--- src/rtl/bit_serial_adder_if.sv ---
// ----------------------------------------------------------------------------
// bit_serial_adder_if
//
// Groups the request/response signals of bit_serial_adder into one bundle.
//
// Signals:
//   start  - request to begin an addition (honoured only while the adder idles)
//   a, b   - WIDTH-bit operands, captured on the accepting edge
//   cin    - carry-in, captured on the accepting edge
//   sub    - subtract request (only when BIT_SERIAL_ADDER_SUB_EN is defined)
//   busy   - adder is working on an operation
//   done   - one-cycle pulse: sum/cout hold a fresh result
//   sum    - registered result, held between completions
//   cout   - registered final carry-out
//
// Modports:
//   master - the requester (drives start/a/b/cin/sub)
//   slave  - the adder itself
//
// Optional feature macro: BIT_SERIAL_ADDER_SUB_EN (adds the sub signal).
// ----------------------------------------------------------------------------
interface bit_serial_adder_if #(
    parameter int WIDTH = 8
);
    logic             start;
    logic [WIDTH-1:0] a;
    logic [WIDTH-1:0] b;
    logic             cin;
`ifdef BIT_SERIAL_ADDER_SUB_EN
    logic             sub;
`endif
    logic             busy;
    logic             done;
    logic [WIDTH-1:0] sum;
    logic             cout;

`ifdef BIT_SERIAL_ADDER_SUB_EN
    modport master (
        output start, a, b, cin, sub,
        input  busy, done, sum, cout
    );

    modport slave (
        input  start, a, b, cin, sub,
        output busy, done, sum, cout
    );
`else
    modport master (
        output start, a, b, cin,
        input  busy, done, sum, cout
    );

    modport slave (
        input  start, a, b, cin,
        output busy, done, sum, cout
    );
`endif
endinterface

--- src/rtl/bit_serial_adder.sv ---
// ----------------------------------------------------------------------------
// bit_serial_adder
//
// Adds two WIDTH-bit operands LSB-first, one bit per clock, through a single
// full-adder cell and a registered carry. The result is reassembled in a shift
// register and presented in parallel along with a one-cycle done pulse.
//
// Ports:
//   clk  - rising-edge clock
//   rst  - asynchronous, active-high reset
//   bus  - bit_serial_adder_if.slave
//          inputs : start, a, b, cin (and sub when subtraction is built in)
//          outputs: busy, done, sum, cout (all registered)
//
// Parameters:
//   WIDTH - operand/result width, >= 1
//
// Optional feature macro: BIT_SERIAL_ADDER_SUB_EN
//   When defined, bus.sub = 1 at the accepting edge makes the block compute
//   a - b (mod 2^WIDTH) by adding ~b with a forced carry-in of 1; cout = 1
//   then means "no borrow". When undefined the block is add-only.
//
// Timing (start accepted at edge k):
//   edges k+1 .. k+WIDTH : one operand bit per edge (SHIFT)
//   edge  k+WIDTH        : sum/cout loaded, done rises
//   edge  k+WIDTH+1      : back to IDLE, busy falls
// ----------------------------------------------------------------------------
module bit_serial_adder #(
    parameter int WIDTH = 8
) (
    input  logic           clk,
    input  logic           rst,
    bit_serial_adder_if.slave bus
);

    localparam int CNT_W = $clog2(WIDTH + 1);

    localparam logic [1:0] IDLE  = 2'd0;
    localparam logic [1:0] SHIFT = 2'd1;
    localparam logic [1:0] DONE  = 2'd2;

    // Full-adder cell: sum bit
    function automatic logic fa_sum(input logic x, input logic y, input logic z);
        return x ^ y ^ z;
    endfunction

    // Full-adder cell: carry bit (majority of the three inputs)
    function automatic logic fa_carry(input logic x, input logic y, input logic z);
        return (x & y) | (x & z) | (y & z);
    endfunction

    logic [1:0]       state_r;
    logic [1:0]       state_s;
    logic [WIDTH-1:0] a_sh_r;
    logic [WIDTH-1:0] b_sh_r;
    logic [WIDTH-1:0] sum_sh_r;
    logic [WIDTH-1:0] sum_sh_s;
    logic             carry_r;
    logic [CNT_W-1:0] cnt_r;
    logic             bit_sum_s;
    logic             bit_carry_s;
    logic             last_bit_s;
    logic [WIDTH-1:0] b_load_s;
    logic             carry_load_s;
    logic [WIDTH-1:0] sum_r;
    logic             cout_r;
    logic             busy_r;
    logic             done_r;

    // Full-adder cell fed from the LSBs of the operand shifters
    always_comb begin
        bit_sum_s   = fa_sum(a_sh_r[0], b_sh_r[0], carry_r);
        bit_carry_s = fa_carry(a_sh_r[0], b_sh_r[0], carry_r);
        // New sum bit enters at the MSB so that after WIDTH shifts the
        // first (LSB) result bit has walked down to position 0.
        sum_sh_s    = (sum_sh_r >> 1) | (WIDTH'(bit_sum_s) << (WIDTH - 1));
        last_bit_s  = (cnt_r == CNT_W'(WIDTH - 1));
    end

    // Operand B and initial carry as captured on the accepting edge
    always_comb begin
`ifdef BIT_SERIAL_ADDER_SUB_EN
        if (bus.sub) begin
            // Two's complement subtraction: a + ~b + 1; cin is ignored.
            b_load_s     = ~bus.b;
            carry_load_s = 1'b1;
        end else begin
            b_load_s     = bus.b;
            carry_load_s = bus.cin;
        end
`else
        b_load_s     = bus.b;
        carry_load_s = bus.cin;
`endif
    end

    // Next-state logic for the IDLE -> SHIFT -> DONE sequence
    always_comb begin
        state_s = state_r;
        case (state_r)
            IDLE: begin
                if (bus.start) begin
                    state_s = SHIFT;
                end else begin
                    state_s = IDLE;
                end
            end
            SHIFT: begin
                if (last_bit_s) begin
                    state_s = DONE;
                end else begin
                    state_s = SHIFT;
                end
            end
            DONE: begin
                // start is not queued: DONE always returns to IDLE first.
                state_s = IDLE;
            end
            default: begin
                state_s = IDLE;
            end
        endcase
    end

    // State register; busy/done are registered from the next state so they
    // line up exactly with the state they describe.
    always_ff @(posedge clk or posedge rst) begin
        if (rst) begin
            state_r <= IDLE;
            busy_r  <= 1'b0;
            done_r  <= 1'b0;
        end else begin
            state_r <= state_s;
            busy_r  <= (state_s != IDLE);
            done_r  <= (state_s == DONE);
        end
    end

    // Operand shifters, carry, bit counter and result capture
    always_ff @(posedge clk or posedge rst) begin
        if (rst) begin
            a_sh_r   <= {WIDTH{1'b0}};
            b_sh_r   <= {WIDTH{1'b0}};
            sum_sh_r <= {WIDTH{1'b0}};
            carry_r  <= 1'b0;
            cnt_r    <= {CNT_W{1'b0}};
            sum_r    <= {WIDTH{1'b0}};
            cout_r   <= 1'b0;
        end else begin
            case (state_r)
                IDLE: begin
                    if (bus.start) begin
                        a_sh_r   <= bus.a;
                        b_sh_r   <= b_load_s;
                        carry_r  <= carry_load_s;
                        sum_sh_r <= {WIDTH{1'b0}};
                        cnt_r    <= {CNT_W{1'b0}};
                    end
                end
                SHIFT: begin
                    a_sh_r   <= a_sh_r >> 1;
                    b_sh_r   <= b_sh_r >> 1;
                    sum_sh_r <= sum_sh_s;
                    carry_r  <= bit_carry_s;
                    cnt_r    <= cnt_r + CNT_W'(1);
                    // The visible result only moves on the final bit, so it
                    // stays stable while the next operation is computing.
                    if (last_bit_s) begin
                        sum_r  <= sum_sh_s;
                        cout_r <= bit_carry_s;
                    end
                end
                DONE: begin
                    // Hold everything; result is already captured.
                end
                default: begin
                    // Unreachable encodings: hold; next state returns to IDLE.
                end
            endcase
        end
    end

    assign bus.busy = busy_r;
    assign bus.done = done_r;
    assign bus.sum  = sum_r;
    assign bus.cout = cout_r;

endmodule

--- src/flat_wrapper.sv ---
// flat-port wrapper written by rule: the top's interface ports become plain ports
module bit_serial_adder_flat 
#(
    parameter int WIDTH = 8
)
  (clk, rst, bus_start, bus_a, bus_b, bus_cin, bus_busy, bus_done, bus_sum, bus_cout);
  bit_serial_adder_if #(.WIDTH(WIDTH)) bus_i ();
  input  logic clk;
  input  logic rst;
  input wire logic [$bits(bus_i.start)-1:0] bus_start;
  input wire logic [$bits(bus_i.a)-1:0] bus_a;
  input wire logic [$bits(bus_i.b)-1:0] bus_b;
  input wire logic [$bits(bus_i.cin)-1:0] bus_cin;
  output wire logic [$bits(bus_i.busy)-1:0] bus_busy;
  output wire logic [$bits(bus_i.done)-1:0] bus_done;
  output wire logic [$bits(bus_i.sum)-1:0] bus_sum;
  output wire logic [$bits(bus_i.cout)-1:0] bus_cout;
  assign bus_i.start = bus_start;
  assign bus_i.a = bus_a;
  assign bus_i.b = bus_b;
  assign bus_i.cin = bus_cin;
  assign bus_busy = bus_i.busy;
  assign bus_done = bus_i.done;
  assign bus_sum = bus_i.sum;
  assign bus_cout = bus_i.cout;
  bit_serial_adder #(.WIDTH(WIDTH)) u_core (.clk(clk), .rst(rst), .bus(bus_i));
endmodule
--- config.mk ---
export PLATFORM = asap7
export DESIGN_NAME = bit_serial_adder_flat
export DESIGN_NICKNAME = d
export VERILOG_FILES = /design/src/rtl/bit_serial_adder_if.sv /design/src/rtl/bit_serial_adder.sv /design/src/flat_wrapper.sv
export SDC_FILE = /design/constraint.sdc
export NUM_CORES = 1
export LEC_CHECK = 0
export BUFFER_PORTS_ARGS = -buffer_cell BUFx4_ASAP7_75t_R
export CAP_MARGIN = 20
export CORE_MARGIN = 2
export CORE_UTILIZATION = 51
export CORNER = TC
export CTS_CLUSTER_DIAMETER = 40
export DETAILED_ROUTE_END_ITERATION = 10
export PLACE_DENSITY = 0.82
export SYNTH_ARGS = -nofsm -noshare
export SYNTH_HDL_FRONTEND = slang
export SYNTH_SLANG_ARGS = --single-unit
export TNS_END_PERCENT = 30
--- constraint.sdc ---
# times in ps, capacitances in fF
create_clock -name clk -period 210 [get_ports clk]
set_clock_uncertainty 10 [all_clocks]
set_input_delay 31.5 -clock clk [delete_from_list [all_inputs] [get_ports clk]]
set_output_delay 31.5 -clock clk [all_outputs]
set_load 0.5 [all_outputs]
==> results of run 1 <==
[repair_timing]
action                                 CTS  global route
pin swaps                               18             4
setup buffers                            4             0
setup endpoints to repair               37            41
hold buffers                             2             0
cloned                                   1             0
gates resized for setup                  8             4
endpoints found under the hold margin    2             0
[sequential cells by signal, summed over array words and instances (netlist names)]
register,flops
u_core.a_sh_r,8
u_core.b_sh_r,8
u_core.bus.sum,8
u_core.sum_sh_r,7
u_core.cnt_r,4
u_core.bus.busy,1
u_core.bus.cout,1
u_core.bus.done,1
u_core.carry_r,1
u_core.state_r,1
[logic make-up (layout without fill, tap and decap cells)]
family / Yosys count / after routing / synth area share, %
buffers and inverters: 49 / 103 / 10.17
adder cells (fa/ha/maj): 1 / 1 / 0.7341
other: 1 / 40 / 0.1573
AND/OR/NAND/NOR: 32 / 33 / 10.12
AO/OA/AOI/OAI: 57 / 57 / 24.28
flip-flops: 40 / 40 / 54.54
[Yosys cell counts]
master	number	area [µm²]
DFFASRHQNx1	40	15.16
INVx1	34	1.487
AOI21x1	24	2.799
OR3x1	16	1.400
OA211x2	15	1.750
AND2x2	11	0.9623
OAI22x1	7	1.021
AO21x1	5	0.4374
BUFx2	4	0.2916
BUFx3	4	0.3499
AND3x1	3	0.2624
AO22x1	3	0.3937
BUFx6f	3	0.4374
INVx2	2	0.1166
INVx3	2	0.1458
OAI21x1	2	0.2333
AO32x1	1	0.1166
FAx1	1	0.2041
NAND2x1	1	0.08748
OR4x1	1	0.1021
TIEHIx1	1	0.04374
[cells in the final DEF (no fill, tap or decap)]
master | Yosys | layout
AND2x2 | 11 | 10
INVx2 | 2 | 1
NAND2x1 | 1 | 1
INVx4 | 0 | 1
AO22x2 | 0 | 1
DFFASRHQNx1 | 40 | 40
BUFx8 | 0 | 1
INVx3 | 2 | 3
BUFx3 | 4 | 18
OR4x2 | 0 | 1
FAx1 | 1 | 1
AO22x1 | 3 | 2
BUFx4 | 0 | 27
AND2x4 | 0 | 1
OR3x2 | 0 | 1
INVx1 | 34 | 34
OAI22x1 | 7 | 7
AOI21x1 | 24 | 24
AO32x1 | 1 | 1
BUFx6f | 3 | 8
AO21x1 | 5 | 5
AND3x1 | 3 | 3
OA211x2 | 15 | 15
OR4x1 | 1 | 1
OAI21x1 | 2 | 2
OR3x1 | 16 | 15
BUFx2 | 4 | 8
BUFx4f | 0 | 2
TIEHIx1 | 1 | 40
[area by class of cell]
class | count | area [µm²]
well taps | 52 | 1.516
multi-input cells | 91 | 9.973
fillers | 270 | 14.43
flip-flops and latches | 40 | 15.16
clock buffers | 7 | 0.6124
tie cells | 40 | 1.750
clock inverters | 1 | 0.08748
repair buffers | 57 | 5.876
inverters | 38 | 1.764
[layer usage]
layer | wire length (µm) | up-vias | global-route usage, %
M7 | 0 | - | 0
M6 | 0 | 0 | 0
M5 | 27 | 0 | 2.282
M4 | 60 | 21 | 2.029
M3 | 255 | 129 | 9.661
M2 | 184 | 1067 | 11.92
M1 | - | 741 | -
[power by group]
part           switching (mW)  internal [mW]
combinational           0.271          0.349
sequential             0.0826          0.371
clock                  0.0730         0.0471
[stage by stage]
stage | area, µm² | cells | hold slack (ps)
after floorplan | 29.57 | 219 | 28.24
after global placement | 35.08 | 311 | 46.67
after detailed placement | 35.08 | 311 | 47.34
after CTS | 36.68 | 326 | 5.000
after global routing | 36.74 | 326 | 2.866
final | 36.74 | 326 | 6.082
[tightest hold or removal path: cells and delay by family]
family,cells,cell delay [ps]
buffers and inverters,2,38
AOI/OAI and AO/OA,1,20
[path summary, 6_finish.rpt]
path | startpoint | to | slack (ps) | cells after the start
setup / recovery | u_core.state_r[0]$_DFF_PP0_ | u_core.a_sh_r[0]$_DFFE_PP0P_ | -30 | 5
hold / removal | bus_b[7] | u_core.b_sh_r[7]$_DFFE_PP0P_ | 6 | 3
setup reg to reg | u_core.state_r[0]$_DFF_PP0_ | u_core.a_sh_r[0]$_DFFE_PP0P_ | -30 | 5
hold reg to reg | u_core.b_sh_r[4]$_DFFE_PP0P_ | u_core.b_sh_r[4]$_DFFE_PP0P_ | 45 | 1
max in group asynchronous | rst | u_core.b_sh_r[7]$_DFFE_PP0P_ | 147 | 3
min in group asynchronous | rst | u_core.sum_sh_r[3]$_DFFE_PP0P_ | 11 | 3
==> impl_metrics.env, run 1 <==
export IMPL_boundaryPins=31
export IMPL_cp_required_ps=236
export IMPL_average_detailed_routed_wire_length_per_instance_um=1.620
export IMPL_report_final_slew_viol_count=0
export IMPL_timing_critical_path_arrival_ps=265
export IMPL_setup_viol_count_final=37
export IMPL_fraction_of_final_layout_cells_with_drive_strength_greater_than_1_pct=35.77
export IMPL_syn_to_final_growth_pct=32.15
export IMPL_final_min_clock_period_ps=239.8
export IMPL_clock_tree_root_cell="BUFx2"
export IMPL_total_cts_buffers=5
export IMPL_grt_first_pass_wirelength_um=872
export IMPL_firstDrtPassIters=3
export IMPL_synth_yosys_warnings=1
export IMPL_cts_tree="done"
export IMPL_route_detailed_drc=0
export IMPL_dpl_worst_slack_ps=-43.96
export IMPL_numPortBuffers=30
export IMPL_detail_route_antenna_nets=0
export IMPL_insertion_delay_ps=54
export IMPL_antenna_cells=0
export IMPL_grt_overflow_total=0
export IMPL_htree_num_levels=2
export IMPL_max_clock_freq_ghz=4.169
export IMPL_violations="setup timing"
export IMPL_final_period_utilization_pct=114.2
export IMPL_timing_max_slew_rel_slack_pct=63.49
export IMPL_grt_setup_unrepaired="yes"
export IMPL_layout_setup_ws_ps=-29.84
export IMPL_final_hold_viol_count=0
export IMPL_hold_path_class="input port to register"
export IMPL_power_density_nw_per_um2=32510
export IMPL_yosysSeqAreaShare_pct=54.54
export IMPL_postLayoutCoreUtil_pct=71.79
export IMPL_yosysUniqueCellTypes=21
export IMPL_crit_path_max_incr_delay_ps=85
export IMPL_crit_path_max_fanout=17
export IMPL_max_vdd_ir_drop_mv=6.499
export IMPL_die_width_um=11.38
export IMPL_detailed_router_s_first_iteration_violation_count=70
export IMPL_rows=26
export IMPL_cp_start_kind="register"
export IMPL_drt_total_wl_um=528
export IMPL_critPathBufInv=2
export IMPL_design_power_total_mw=1.194
export IMPL_worst_pin_slew_ps=116.8
export IMPL_run_status="complete, but fails checks"
export IMPL_viasPerCell=6.006
export IMPL_postSynthRegisterBits=40
export IMPL_place_hpwl_um=373.3
export IMPL_timing_worst_setup_path_type="register to register"
export IMPL_power_leakage_nw=25.32
export IMPL_synth_area_per_cell_um2=0.1545
export IMPL_die_height_um=11.38
export IMPL_cap_viol_max_count=0
export IMPL_cts_max_path_buffers=2
export IMPL_global_route_usage_sum_pct=5.263
export IMPL_number_of_instances_in_the_synthesized_netlist=180
export IMPL_fin_nets=294
export IMPL_routed_via_count=1958
export IMPL_path_clk_slew_ps=37
export IMPL_dieArea_um2=129.6
export IMPL_place_gp_congestion=0.5362
export IMPL_critical_path_cell_chain="INVx3 > OAI21x1 > INVx3 > OA211x2 > AOI21x1"
export IMPL_totalNegativeSetupSlack_ps=-812.0
export IMPL_timing_critical_path_max_delay_family="flip-flops"
export IMPL_grt_start_max_net_pins=41
export IMPL_vias_in_the_first_global_route=1799
export IMPL_cpMaxStageDelayCell="DFFASRHQNx1"
export IMPL_synth_cell_area_um2=27.80
export IMPL_setup_worst_path_end_class="register"
export IMPL_placeableCoreArea_um2=51.18
export IMPL_clock_sink_count=40
export IMPL_start_util_pct=54.33
export IMPL_critical_path_top_cell_by_count="INVx3"
No activity file was read; power rests on OpenSTA's default activity.
==> run 2: changes to the inputs <==
--- a/config.mk
+++ b/config.mk
@@ -7,6 +7,7 @@
 export LEC_CHECK = 0
 export BUFFER_PORTS_ARGS = -buffer_cell BUFx4_ASAP7_75t_R
 export CAP_MARGIN = 20
+export CORE_ASPECT_RATIO = 0.7
 export CORE_MARGIN = 2
 export CORE_UTILIZATION = 51
 export CORNER = TC
==> run 2 against run 1 <==
  * The flow still finishes with violations (setup timing)
  * Register-to-register slack better by 5 ps
  * Clock power hardly changed
  * Die area is 0.74% higher
  * Sequential power hardly changed
  * Wire length is 4.5% lower
  * Sequential share of layout area is 0.50 points higher
  * Final cell count is 2.8% lower
  * Non-clock buffer count stayed put
  * Worst hold slack better by 1.4 ps
  * Total power is 1.5% lower
  * Combinational power is 3.5% lower
==> impl_metrics.env, run 2 (synthesis results as in run 1) <==
export IMPL_global_route_usage_sum_pct=4.952
export IMPL_place_hpwl_um=378
export IMPL_timing_max_slew_rel_slack_pct=61.84
export IMPL_final_period_utilization_pct=111.7
export IMPL_cp_start_kind="register"
export IMPL_hold_path_class="input port to register"
export IMPL_viasPerCell=6.129
export IMPL_area_after_dpl_um2=35.05
export IMPL_average_detailed_routed_wire_length_per_instance_um=1.590
export IMPL_clock_tree_root_cell="BUFx2"
export IMPL_detailed_router_s_first_iteration_violation_count=57
export IMPL_cts_tree="done"
export IMPL_setup_worst_path_end_class="register"
export IMPL_fraction_of_final_layout_cells_with_drive_strength_greater_than_1_pct=34.80
export IMPL_die_height_um=10.18
export IMPL_boundaryPins=31
export IMPL_insertion_delay_ps=53
export IMPL_cp_required_ps=235
export IMPL_power_leakage_nw=25.00
export IMPL_violations="setup timing"
export IMPL_setup_viol_count_final=39
export IMPL_layout_setup_ws_ps=-24.49
export IMPL_antenna_cells=0
export IMPL_power_density_nw_per_um2=32400
export IMPL_die_width_um=12.83
export IMPL_syn_to_final_growth_pct=30.57
export IMPL_cap_viol_max_count=0
export IMPL_detail_route_antenna_nets=0
export IMPL_max_clock_freq_ghz=4.265
export IMPL_dieArea_um2=130.5
export IMPL_fin_nets=293
export IMPL_grt_start_max_net_pins=41
export IMPL_vias_in_the_first_global_route=1792
export IMPL_final_min_clock_period_ps=234.5
export IMPL_crit_path_max_fanout=16
export IMPL_cts_max_path_buffers=2
export IMPL_clock_sink_count=40
export IMPL_route_detailed_drc=0
export IMPL_timing_critical_path_arrival_ps=259
export IMPL_routed_via_count=1943
export IMPL_final_area_um2=36.30
export IMPL_start_util_pct=53.51
export IMPL_grt_first_pass_wirelength_um=847
export IMPL_mostFrequentLayoutCells="40 x DFFASRHQNx1, 40 x TIEHIx1, 34 x INVx1"
export IMPL_rows=22
export IMPL_max_vdd_ir_drop_mv=12.27
export IMPL_grt_overflow_total=0
export IMPL_worst_pin_slew_ps=122.1
export IMPL_placeableCoreArea_um2=51.96
export IMPL_place_gp_congestion=0.5391
export IMPL_grt_setup_unrepaired="yes"
export IMPL_htree_num_levels=2
export IMPL_path_clk_slew_ps=36
export IMPL_run_status="complete, but fails checks"
export IMPL_final_hold_viol_count=0
export IMPL_postLayoutCoreUtil_pct=69.87
export IMPL_timing_worst_setup_path_type="register to register"
export IMPL_numPortBuffers=30
export IMPL_total_cts_buffers=5
export IMPL_report_final_slew_viol_count=0
export IMPL_drt_total_wl_um=504
export IMPL_firstDrtPassIters=4
[run 2: changes by cell type in the layout (fill, tap and decap cells not counted), sizes merged]
cell  change
OR4       -1
[run 2: what timing repair did]
item,CTS,global route
hold buffers,2,0
resized for setup,7,1
setup buffers,2,0
pin swaps,7,2
setup endpoints to repair,41,41
cloned,1,0
endpoints found under the hold margin,2,0
[run 2: worst paths after layout]
| kind | end | slack (ps) | startpoint | depth (start not counted) |
|---|---|---|---|---|
| worst max-delay path | u_core.carry_r$_DFFE_PP0P_ | -24 | u_core.bus.done$_DFF_PP0_ | 4 |
| worst min-delay path | u_core.a_sh_r[7]$_DFFE_PP0P_ | 7 | bus_a[7] | 3 |
| worst max register to register | u_core.carry_r$_DFFE_PP0P_ | -24 | u_core.bus.done$_DFF_PP0_ | 4 |
| worst min register to register | u_core.b_sh_r[5]$_DFFE_PP0P_ | 45 | u_core.b_sh_r[5]$_DFFE_PP0P_ | 1 |
| max in group asynchronous | u_core.a_sh_r[7]$_DFFE_PP0P_ | 143 | rst | 3 |
| min in group asynchronous | u_core.bus.sum[6]$_DFFE_PP0P_ | 10 | rst | 3 |
[run 2: worst max-delay path: stages (launching register included)]
cell and delay (ps):
DFFASRHQNx1 78, BUFx6f 28, AND2x2 36, OA211x2 45
AOI21x1 13
[run 2: stage by stage]
stage	worst slack [ps]	TNS (ps)	hold WS, ps	cells	total power [mW]
6_report	-24.49	-667.2	7.439	317	1.176
5_1_grt	-31.82	-975.3	4.347	317	1.223
4_1_cts	-22.55	-638.0	5.844	317	1.180
3_5_place_dp	-25.37	-725.2	47.71	304	1.056
3_3_place_gp	-22.42	-608.8	46.20	304	1.045
2_1_floorplan	-26.32	-557.4	28.24	219	0.9021
[run 2: layout make-up]
cell class	count	area, µm²
fillers	278	15.66
flip-flops and latches	40	15.16
multi-input cells	90	9.827
repair buffers	57	5.788
inverters	38	1.779
tie cells	40	1.750
well taps	44	1.283
clock buffers	7	0.6415
clock inverters	1	0.07290
[run 2: power breakdown]
group / switching (mW) / internal, mW
logic: 0.261 / 0.337
registers: 0.0827 / 0.373
clock network: 0.0711 / 0.0508
total: 0.415 / 0.761
[run 2: routing by layer]
| layer | share of wire (%) | global-route usage [%] | vias to the layer above | routed length, µm |
|---|---|---|---|---|
| M7 | 0 | 0 | - | 0 |
| M6 | 0 | 0 | 0 | 0 |
| M5 | 2.8 | 1.459 | 0 | 14 |
| M4 | 12 | 2.158 | 24 | 58 |
| M3 | 48 | 9.216 | 132 | 240 |
| M2 | 38 | 11.38 | 1051 | 190 |
| M1 | - | - | 736 | - |
==> run 3: changes to the inputs <==
--- a/config.mk
+++ b/config.mk
@@ -8,7 +8,6 @@
 export BUFFER_PORTS_ARGS = -buffer_cell BUFx4_ASAP7_75t_R
 export CAP_MARGIN = 20
 export CORE_ASPECT_RATIO = 0.7
-export CORE_MARGIN = 2
 export CORE_UTILIZATION = 51
 export CORNER = TC
 export CTS_CLUSTER_DIAMETER = 40
==> constraint.sdc (replaced) <==
# times in ps, capacitances in fF
create_clock -name clk -period 210 [get_ports clk]
set_clock_uncertainty 10 [all_clocks]
set_input_delay 10.5 -clock clk [delete_from_list [all_inputs] [get_ports clk]]
set_output_delay 10.5 -clock clk [all_outputs]
set_load 0.5 [all_outputs]
==> run 3 against run 2 <==
  * The flow still finishes with violations (setup timing)
  * Non-clock buffer count up 25
  * Combinational power rose by 6.7%
  * Total power up 2.9%
  * Cell area up 5.7%
  * Largest power group unchanged
  * First-iteration DRC count decreased by 44%
  * Final cell count increased by 8.5%
  * Register-to-register slack improved by 2 ps
  * Count of clock-buffer cells in the layout is 1 higher
  * Critical endpoint is now u_core.b_sh_r[6]$_DFFE_PP0P_
  * Via count up 7.5%
  * Sequential power about the same
==> impl_metrics.env, run 3 (synthesis results as in run 1) <==
export IMPL_run_status="complete, but fails checks"
export IMPL_violations="setup timing"
export IMPL_setup_viol_count_final=39
export IMPL_average_detailed_routed_wire_length_per_instance_um=1.555
export IMPL_timing_critical_path_max_delay_family="compound AO/OA/AOI/OAI gates"
export IMPL_boundaryPins=31
export IMPL_hold_start="bus_a[3]"
export IMPL_placeableCoreArea_um2=51.96
export IMPL_detailed_router_s_first_iteration_violation_count=32
export IMPL_r2r_cells=6
export IMPL_crit_path_max_incr_delay_ps=66
export IMPL_min_delay_endpoint="u_core.a_sh_r[3]$_DFFE_PP0P_"
export IMPL_firstDrtPassIters=3
export IMPL_crit_path_max_fanout=5
export IMPL_insertion_delay_ps=53
export IMPL_clock_tree_root_cell="BUFx2"
export IMPL_grt_overflow_total=0
export IMPL_cp_start_kind="register"
export IMPL_global_route_usage_sum_pct=8.091
export IMPL_final_hold_worst_slack_ps=2.339
export IMPL_cap_viol_max_count=0
export IMPL_clock_sink_count=40
export IMPL_start_util_pct=53.51
export IMPL_die_height_um=8.178
export IMPL_timing_reg2reg_setup_slack_ps=-23
export IMPL_final_period_utilization_pct=110.8
export IMPL_path_clk_slew_ps=37
export IMPL_critical_path_cell_chain="BUFx3 > INVx3 > OAI21x1 > INVx2 > OA211x2 > AOI21x1"
export IMPL_hold_path_class="input port to register"
export IMPL_power_density_nw_per_um2=31540
export IMPL_antenna_cells=0
export IMPL_numPortBuffers=30
export IMPL_timing_critical_path_arrival_ps=257
export IMPL_dieArea_um2=88.53
export IMPL_cp_required_ps=235
export IMPL_detail_route_antenna_nets=0
export IMPL_viasPerCell=6.070
export IMPL_area_sequential_um2=15.16
export IMPL_timing_worst_setup_path_type="register to register"
export IMPL_timing_max_slew_rel_slack_pct=61.97
export IMPL_die_width_um=10.83
export IMPL_rows=22
export IMPL_mostFrequentLayoutCells="40 x DFFASRHQNx1, 40 x TIEHIx1, 34 x INVx1"
export IMPL_report_final_slew_viol_count=0
export IMPL_route_detailed_drc=0
export IMPL_cts_tree="done"
export IMPL_total_cts_buffers=5
export IMPL_multi_input_area_um2=9.871
export IMPL_critPathBufInv=3
export IMPL_routed_via_count=2088
export IMPL_layout_filler_cells=253
export IMPL_setup_worst_path_end_class="register"
export IMPL_grt_setup_unrepaired="yes"
export IMPL_drt_total_wl_um=535
export IMPL_final_min_clock_period_ps=232.7
export IMPL_cts_max_path_buffers=2
export IMPL_cpMaxStageDelayCell="DFFASRHQNx1"
export IMPL_grt_first_pass_wirelength_um=910
export IMPL_final_hold_viol_count=0
export IMPL_syn_to_final_growth_pct=38.02
export IMPL_design_power_total_mw=1.210
export IMPL_worst_pin_slew_ps=121.7
export IMPL_worstReg2RegStart="u_core.state_r[0]$_DFF_PP0_"
export IMPL_htree_num_levels=2
export IMPL_max_vdd_ir_drop_mv=12.01
export IMPL_grt_start_max_net_pins=41
export IMPL_place_gp_congestion=0.5141
export IMPL_layout_setup_ws_ps=-22.65
export IMPL_vias_in_the_first_global_route=2015
export IMPL_fin_nets=320
export IMPL_whs_path_depth=5
export IMPL_power_leakage_nw=27.48
export IMPL_max_clock_freq_ghz=4.298
export IMPL_critical_path_reg2reg_endpoint="u_core.b_sh_r[6]$_DFFE_PP0P_"
export IMPL_place_hpwl_um=356.6
export IMPL_fraction_of_final_layout_cells_with_drive_strength_greater_than_1_pct=41.67
## run 3: cell types whose count changed in the layout (fill, tap and decap cells not counted), moves of 2 or more
cell / delta
BUFx2: +19
BUFx3: +6
AO22x1: -3
AO22x2: +3
INVx2: +2
## run 3: worst max-delay path by stage
stage                                         end  cells after the start                   startpoint
floorplan            u_core.a_sh_r[5]$_DFFE_PP0P_                      7  u_core.state_r[0]$_DFF_PP0_
global placement    u_core.bus.sum[4]$_DFFE_PP0P_                      5    u_core.bus.done$_DFF_PP0_
detailed placement  u_core.bus.sum[4]$_DFFE_PP0P_                      5    u_core.bus.done$_DFF_PP0_
CTS                    u_core.carry_r$_DFFE_PP0P_                      5    u_core.bus.done$_DFF_PP0_
global route         u_core.b_sh_r[6]$_DFFE_PP0P_                      6  u_core.state_r[0]$_DFF_PP0_
finish               u_core.b_sh_r[6]$_DFFE_PP0P_                      6  u_core.state_r[0]$_DFF_PP0_
## run 3: tightest hold or removal path, cell delays in order
cell     delay, ps
BUFx2           15
BUFx4           24
OAI21x1          7
OA211x2         22
AOI21x1          8
## run 3: layer usage
metal	share of wire [%]	wire (µm)	track usage (%)
M2	34	181	18.52
M6	0	0	0
M5	3.0	16	2.206
M3	51	271	16.10
M7	0	0	0
M4	12	65	2.873
## run 3: cell type report
cell class                      instances  area share (%)
Inverter                               38           4.635
Tie cell                               40           4.559
Sequential cell                        40           39.51
Timing Repair Buffer                   82           20.14
Clock buffer                            8           1.786
Timing Repair inverter                  2          0.3040
Tap cell                               44           3.343
Multi-Input combinational cell         90           25.72
## run 3: what timing repair did
action / CTS / global route
hold buffers: 21 / 0
setup buffers: 9 / 1
gates resized for setup: 8 / 3
gates cloned: 3 / 0
pin swaps: 11 / 4
hold endpoints to repair: 57 / 0
setup endpoints to repair: 34 / 39
## run 3: stage by stage
step	TNS (ps)	area [µm²]	cells	setup WS [ps]	utilization (%)
3_5_place_dp	-748.5	34.82	302	-29.52	67.00
2_1_floorplan	-557.4	29.57	219	-26.32	-
3_3_place_gp	-643.8	34.82	302	-25.10	67.00
4_1_cts	-637.6	38.24	343	-20.78	73.60
5_1_grt	-926.0	38.37	344	-30.14	73.85
6_report	-704.0	38.37	344	-22.65	73.85
## run 3: power by group
group          internal [mW]  switching [mW]  leakage (nW)
logic                  0.361           0.277          19.9
registers              0.373          0.0806          6.90
clock network         0.0495          0.0697         0.716
